[config.mk]
export PLATFORM = asap7
export DESIGN_NAME = cond_exec_stage_flat
export DESIGN_NICKNAME = d
export VERILOG_FILES = /design/src/rtl/cond_exec_stage_if.sv /design/src/rtl/cond_exec_stage.sv /design/src/flat_wrapper.sv
export SDC_FILE = /design/constraint.sdc
export NUM_CORES = 1
export LEC_CHECK = 0
export BUFFER_PORTS_ARGS = -buffer_cell BUFx2_ASAP7_75t_R
export CORE_ASPECT_RATIO = 1.2
export CORE_MARGIN = 1
export CORE_UTILIZATION = 35
export CORNER = BC
export DETAILED_ROUTE_END_ITERATION = 10
export PLACE_DENSITY = 0.68
export SLEW_MARGIN = 20
export SYNTH_ARGS = -nofsm -noshare
export SYNTH_HDL_FRONTEND = slang
export SYNTH_SLANG_ARGS = --single-unit
[constraint.sdc]
# times in ps, capacitances in fF
create_clock -name clk -period 190 [get_ports clk]
set_input_delay 38 -clock clk [delete_from_list [all_inputs] [get_ports clk]]
set_output_delay 38 -clock clk [all_outputs]
set_load 5 [all_outputs]
[src/rtl/cond_exec_stage_if.sv]
// Decode-to-execute control bundle for cond_exec_stage: D-stage controls and
// hazard/ALU inputs towards the stage, gated E-stage controls and flags back.
interface cond_exec_stage_if #(
  parameter int unsigned ALUCTL_W = 4
);
  logic                PCSrcD;
  logic                BranchD;
  logic                RegWriteD;
  logic                MemWriteD;
  logic                MemtoRegD;
  logic [ALUCTL_W-1:0] ALUControlD;
  logic                ALUSrcD;
  logic [1:0]          FlagWriteD;
  logic [3:0]          CondD;
  logic                StallE;
  logic                FlushE;
  logic [3:0]          ALUFlags;

  logic [ALUCTL_W-1:0] ALUControlE;
  logic                ALUSrcE;
  logic                MemtoRegE;
  logic                RegWriteE;
  logic                MemWriteE;
  logic                PCSrcE;
  logic                CondExE;
  logic [3:0]          Flags;

  modport master (
    output PCSrcD, BranchD, RegWriteD, MemWriteD, MemtoRegD, ALUControlD,
           ALUSrcD, FlagWriteD, CondD, StallE, FlushE, ALUFlags,
    input  ALUControlE, ALUSrcE, MemtoRegE, RegWriteE, MemWriteE, PCSrcE,
           CondExE, Flags
  );

  modport slave (
    input  PCSrcD, BranchD, RegWriteD, MemWriteD, MemtoRegD, ALUControlD,
           ALUSrcD, FlagWriteD, CondD, StallE, FlushE, ALUFlags,
    output ALUControlE, ALUSrcE, MemtoRegE, RegWriteE, MemWriteE, PCSrcE,
           CondExE, Flags
  );
endinterface

[src/rtl/cond_exec_stage.sv]
// ID/EX control register plus NZCV flag register; evaluates the ARM condition
// field and gates every state-changing control output of the Execute stage.
module cond_exec_stage #(
  parameter int unsigned ALUCTL_W = 4,
  parameter logic [3:0]  COND_AL  = 4'b1110
) (
  input  logic            clk,
  input  logic            reset,
  cond_exec_stage_if.slave bus
);

  typedef enum logic [3:0] {
    EQ = 4'b0000, NE = 4'b0001, CS = 4'b0010, CC = 4'b0011,
    MI = 4'b0100, PL = 4'b0101, VS = 4'b0110, VC = 4'b0111,
    HI = 4'b1000, LS = 4'b1001, GE = 4'b1010, LT = 4'b1011,
    GT = 4'b1100, LE = 4'b1101, AL = 4'b1110, NV = 4'b1111
  } cond_t;

  typedef struct packed {
    logic                reg_write;
    logic                mem_write;
    logic                mem_to_reg;
    logic                pc_src;
    logic                branch;
    logic [1:0]          flag_write;
    logic                alu_src;
    logic [ALUCTL_W-1:0] alu_ctl;
    cond_t               cond;
  } ectl_t;

  ectl_t      e_q, e_d;
  logic [3:0] flags_q, flags_d;
  logic       cond_ex;

  always_ff @(posedge clk or negedge reset) begin
    if (!reset) begin
      e_q      <= '0;
      e_q.cond <= cond_t'(COND_AL);
      flags_q  <= '0;
    end else begin
      e_q      <= e_d;
      flags_q  <= flags_d;
    end
  end

  // A bubble carries no enables and an always-true condition.
  always_comb begin
    e_d = e_q;
    if (bus.FlushE) begin
      e_d      = '0;
      e_d.cond = cond_t'(COND_AL);
    end else if (!bus.StallE) begin
      e_d.reg_write  = bus.RegWriteD;
      e_d.mem_write  = bus.MemWriteD;
      e_d.mem_to_reg = bus.MemtoRegD;
      e_d.pc_src     = bus.PCSrcD;
      e_d.branch     = bus.BranchD;
      e_d.flag_write = bus.FlagWriteD;
      e_d.alu_src    = bus.ALUSrcD;
      e_d.alu_ctl    = bus.ALUControlD;
      e_d.cond       = cond_t'(bus.CondD);
    end
  end

  always_comb begin
    logic n, z, c, v;
    {n, z, c, v} = flags_q;
    cond_ex = 1'b1;
    unique case (e_q.cond)
      EQ: cond_ex = z;
      NE: cond_ex = !z;
      CS: cond_ex = c;
      CC: cond_ex = !c;
      MI: cond_ex = n;
      PL: cond_ex = !n;
      VS: cond_ex = v;
      VC: cond_ex = !v;
      HI: cond_ex = c & !z;
      LS: cond_ex = !c | z;
      GE: cond_ex = (n == v);
      LT: cond_ex = (n != v);
      GT: cond_ex = !z & (n == v);
      LE: cond_ex = z | (n != v);
      AL: cond_ex = 1'b1;
      NV: cond_ex = 1'b1;
    endcase
  end

  // Flags commit from the outgoing instruction regardless of stall or flush.
  always_comb begin
    flags_d = flags_q;
    if (e_q.flag_write[1] && cond_ex) flags_d[3:2] = bus.ALUFlags[3:2];
    if (e_q.flag_write[0] && cond_ex) flags_d[1:0] = bus.ALUFlags[1:0];
  end

  assign bus.ALUControlE = e_q.alu_ctl;
  assign bus.ALUSrcE     = e_q.alu_src;
  assign bus.MemtoRegE   = e_q.mem_to_reg;
  assign bus.RegWriteE   = e_q.reg_write & cond_ex;
  assign bus.MemWriteE   = e_q.mem_write & cond_ex;
  assign bus.PCSrcE      = (e_q.pc_src | e_q.branch) & cond_ex;
  assign bus.CondExE     = cond_ex;
  assign bus.Flags       = flags_q;

endmodule
[src/flat_wrapper.sv]
// flat-port wrapper written by rule: the top's interface ports become plain ports
module cond_exec_stage_flat 
#(
  parameter int unsigned ALUCTL_W = 4,
  parameter logic [3:0]  COND_AL  = 4'b1110
)
  (clk, reset, bus_PCSrcD, bus_BranchD, bus_RegWriteD, bus_MemWriteD, bus_MemtoRegD, bus_ALUControlD, bus_ALUSrcD, bus_FlagWriteD, bus_CondD, bus_StallE, bus_FlushE, bus_ALUFlags, bus_ALUControlE, bus_ALUSrcE, bus_MemtoRegE, bus_RegWriteE, bus_MemWriteE, bus_PCSrcE, bus_CondExE, bus_Flags);
  cond_exec_stage_if #(.ALUCTL_W(ALUCTL_W)) bus_i ();
  input  logic clk;
  input  logic reset;
  input wire logic [$bits(bus_i.PCSrcD)-1:0] bus_PCSrcD;
  input wire logic [$bits(bus_i.BranchD)-1:0] bus_BranchD;
  input wire logic [$bits(bus_i.RegWriteD)-1:0] bus_RegWriteD;
  input wire logic [$bits(bus_i.MemWriteD)-1:0] bus_MemWriteD;
  input wire logic [$bits(bus_i.MemtoRegD)-1:0] bus_MemtoRegD;
  input wire logic [$bits(bus_i.ALUControlD)-1:0] bus_ALUControlD;
  input wire logic [$bits(bus_i.ALUSrcD)-1:0] bus_ALUSrcD;
  input wire logic [$bits(bus_i.FlagWriteD)-1:0] bus_FlagWriteD;
  input wire logic [$bits(bus_i.CondD)-1:0] bus_CondD;
  input wire logic [$bits(bus_i.StallE)-1:0] bus_StallE;
  input wire logic [$bits(bus_i.FlushE)-1:0] bus_FlushE;
  input wire logic [$bits(bus_i.ALUFlags)-1:0] bus_ALUFlags;
  output wire logic [$bits(bus_i.ALUControlE)-1:0] bus_ALUControlE;
  output wire logic [$bits(bus_i.ALUSrcE)-1:0] bus_ALUSrcE;
  output wire logic [$bits(bus_i.MemtoRegE)-1:0] bus_MemtoRegE;
  output wire logic [$bits(bus_i.RegWriteE)-1:0] bus_RegWriteE;
  output wire logic [$bits(bus_i.MemWriteE)-1:0] bus_MemWriteE;
  output wire logic [$bits(bus_i.PCSrcE)-1:0] bus_PCSrcE;
  output wire logic [$bits(bus_i.CondExE)-1:0] bus_CondExE;
  output wire logic [$bits(bus_i.Flags)-1:0] bus_Flags;
  assign bus_i.PCSrcD = bus_PCSrcD;
  assign bus_i.BranchD = bus_BranchD;
  assign bus_i.RegWriteD = bus_RegWriteD;
  assign bus_i.MemWriteD = bus_MemWriteD;
  assign bus_i.MemtoRegD = bus_MemtoRegD;
  assign bus_i.ALUControlD = bus_ALUControlD;
  assign bus_i.ALUSrcD = bus_ALUSrcD;
  assign bus_i.FlagWriteD = bus_FlagWriteD;
  assign bus_i.CondD = bus_CondD;
  assign bus_i.StallE = bus_StallE;
  assign bus_i.FlushE = bus_FlushE;
  assign bus_i.ALUFlags = bus_ALUFlags;
  assign bus_ALUControlE = bus_i.ALUControlE;
  assign bus_ALUSrcE = bus_i.ALUSrcE;
  assign bus_MemtoRegE = bus_i.MemtoRegE;
  assign bus_RegWriteE = bus_i.RegWriteE;
  assign bus_MemWriteE = bus_i.MemWriteE;
  assign bus_PCSrcE = bus_i.PCSrcE;
  assign bus_CondExE = bus_i.CondExE;
  assign bus_Flags = bus_i.Flags;
  cond_exec_stage #(.ALUCTL_W(ALUCTL_W), .COND_AL(COND_AL)) u_core (.clk(clk), .reset(reset), .bus(bus_i));
endmodule
==> flow_summary.json <==
{
  "netlist_instances": 129,
  "drive_gt1_frac": 0.407,
  "initialDrtViolationCount": 14,
  "cts.htree.levels": 1,
  "violations": "negative setup slack",
  "synthFlopType": "DFFASRHQNx1",
  "route.m3.wl_um": 162,
  "worstPathCellList": "AND2x2 -> AO21x1 -> XOR2x2 -> AO22x2 -> NOR3x2 -> AOI21x1 -> BUFx3",
  "synthArstFlopShare": 1.00,
  "cp.required_ps": 152,
  "wl_m2_um": 129,
  "cp_slowest_stage_delay_ps": 52,
  "synthAdderAreaFrac": 0,
  "diodes": 0,
  "cts_made_buffers": 3,
  "wl_m4_um": 34,
  "status": "complete, but fails checks",
  "synth_comb_area_leader": "simple AND/OR/NAND/NOR gates",
  "p_int_w": 0.000264,
  "grt_max_degree": 21,
  "p_per_area_nw_per_um2": 17800,
  "overflow": 0,
  "first_pass_iters": 2,
  "rr_endpoint": "u_core.bus.Flags[3]",
  "fin_util": 0.502,
  "cp-start-kind": "flip-flop",
  "synth_compound_area_frac": 0.205,
  "yosysUniqueCellTypes": 22,
  "pwr-share-seq": 0.349,
  "fin_nets": 225,
  "ys_seq_elements": 20,
  "synth_area_leaders": "DFFASRHQNx1 (43%), NAND2x1 (14%), AOI21x1 (8.5%)",
  "r2r_setup_slack_ps": -18,
  "vias": 1302,
  "core_um2": 48.6,
  "synth_largest_area_cell": "DFFASRHQNx1",
  "sw_frac_of_total": 0.391,
  "critical_path_buf_inv_count": 1,
  "vdd_drop_max_uv": 3040,
  "dpl_cell_area_um2": 23.9,
  "gp_congestion": 0.514,
  "ctsLongestPathBuffers": 2,
  "initial_core_util": 0.366,
  "grt_pass1_vias": 1292,
  "die_area_um2": 83.3,
  "fp.dieW_um": 8.50,
  "synthTopCellsByCount": "NAND2x1 (28), DFFASRHQNx1 (20), INVx1 (17)",
  "synth_most_common_cell": "NAND2x1",
  "drc": 0,
  "fin_area_um2": 24.4,
  "dp_slack_ps": -30.5,
  "ant_nets": 0,
  "p_clk_frac": 0.158,
  "grt_use_total": 0.0547,
  "cts_tree": "done",
  "p_comb_frac": 0.493,
  "viasPerCell": 5.11,
  "clk_latency_ps": 34,
  "drv_slew": 0,
  "cts_hold_buf": 0,
  "rows": 28,
  "num_io_pins": 38,
  "grt_pass1_wl_um": 573,
  "cp.depth": 7,
  "criticalPathCategory": "flip-flop to output port",
  "hold_viol": 0,
  "arrival_ps": 218,
  "ys_seq_area_frac": 0.427,
  "fin_crit_ps": 256,
  "skew_ps": 3.09,
  "area_growth_pct": 37.4,
  "hpwl_um": 266,
  "reg2regPathDepth": 8,
  "crit_family": "flip-flops",
  "crit_path_end_kind": "output port",
  "cp_max_fo": 6,
  "relSlewSlack": 0.779,
  "synthSimpleGateAreaFrac": 0.249,
  "synthXorXnorAreaFrac": 0.0378,
  "clkSinkCount": 20,
  "worst_pin_slew_ps": 70.7,
  "yosysWarnings": 1,
  "syn_area_um2": 17.8,
  "clk_transition_reported_paths_ps": 25,
  "rsz0062_at_grt": "yes",
  "die_height_um": 9.80,
  "synth_top_area_frac": 0.427,
  "routed_wl_um": 341,
  "p_sw_w": 0.000170,
  "reg2reg_from": "u_core.e_q[1]",
  "p_leak_nw": 12.3,
  "fmax_mhz": 3910,
  "wire_per_inst_um": 1.34,
  "layout_setup_ws_ps": -65.7,
  "syn_avg_cell_area_um2": 0.138,
  "drv_cap": 0,
  "clock-root-buffer": "BUFx2",
  "layout_worst_path_cycle_share": 1.35,
  "min_path_type": "primary input to asynchronous set/reset pin",
  "fin_tns_setup_ps": -305,
  "finalSetupViolCount": 8,
  "crit_slowest_cell": "DFFASRHQNx1",
  "io_buffer_count": 37
}
-- worst max path at each step --
stage                   startpoint    endpoint  slack [ps]
4_1_cts        u_core.bus.Flags[3]  bus_PCSrcE         -68
2_1_floorplan        u_core.e_q[1]  bus_PCSrcE         -30
6_report       u_core.bus.Flags[3]  bus_PCSrcE         -66
5_1_grt              u_core.e_q[1]  bus_PCSrcE         -73
3_5_place_dp         u_core.e_q[1]  bus_PCSrcE         -30
3_3_place_gp         u_core.e_q[1]  bus_PCSrcE         -30
-- placed cells by master, fill, tap and decap left out, drive strengths merged, types with 3 or more instances in the layout --
cell       synthesis  routed
OR2                7       7
OA21               3       3
AND2               4       4
AOI21             13      13
DFFASRHQN         20      20
OAI22              4       4
TIEHI              1      20
INV               17      17
BUF                9      60
NAND2             28      28
AO21               6       6
NOR2               3       3
-- state kept, by name, summed over array words and instances, names as in the netlist --
name                    cells
u_core.bus.MemtoRegE        1
u_core.e_q                 10
u_core.bus.ALUControlE      4
u_core.bus.ALUSrcE          1
u_core.bus.Flags            4
-- cell type report --
class	count	area, um^2
fillers	276	24.2
multi-input cells	82	8.73
flip-flops and latches	20	7.58
repair buffers	57	4.62
well taps	56	1.63
tie cells	20	0.875
inverters	17	0.744
clock buffers	3	0.219
-- through the flow --
| stage | std cells | power, W | hold WS, ps |
|---|---|---|---|
| 2_1_floorplan | 148 | 0.000293 | 12.2 |
| 3_3_place_gp | 250 | 0.000363 | 45.7 |
| 3_5_place_dp | 250 | 0.000363 | 45.7 |
| 4_1_cts | 253 | 0.000432 | 10.7 |
| 5_1_grt | 255 | 0.000451 | 8.20 |
| 6_report | 255 | 0.000435 | 9.07 |
-- power groups by stage --
| stage | clock network [W] | logic [W] | registers [W] |
|---|---|---|---|
| 3_3_place_gp | 0 | 0.000208 | 0.000155 |
| 5_1_grt | 0.0000745 | 0.000223 | 0.000153 |
| 2_1_floorplan | 0 | 0.000135 | 0.000158 |
| 4_1_cts | 0.0000701 | 0.000210 | 0.000152 |
| 6_report | 0.0000688 | 0.000214 | 0.000151 |
| 3_5_place_dp | 0 | 0.000208 | 0.000156 |
-- kinds of logic after synthesis --
| kind of cell | Yosys count |
|---|---|
| compound gates | 30 |
| xor+xnor | 4 |
| buf+inv | 26 |
| flops | 20 |
| other cells | 1 |
| simple gates | 48 |
-- layer usage --
| layer | vias up | GRT usage | share of wire |
|---|---|---|---|
| M1 | 519 | - | - |
| M2 | 704 | 0.119 | 0.38 |
| M3 | 63 | 0.104 | 0.48 |
| M4 | 16 | 0.0269 | 0.10 |
| M5 | 0 | 0.0203 | 0.041 |
| M6 | 0 | 0 | 0 |
| M7 | - | 0 | 0 |
-- timing repair --
action,CTS,global route
endpoints found under the setup margin,8,8
gates resized for setup,4,1
setup buffers,0,2
hold endpoints to repair,0,0
pin swaps,3,3
No activity file was read; power rests on OpenSTA's default activity.
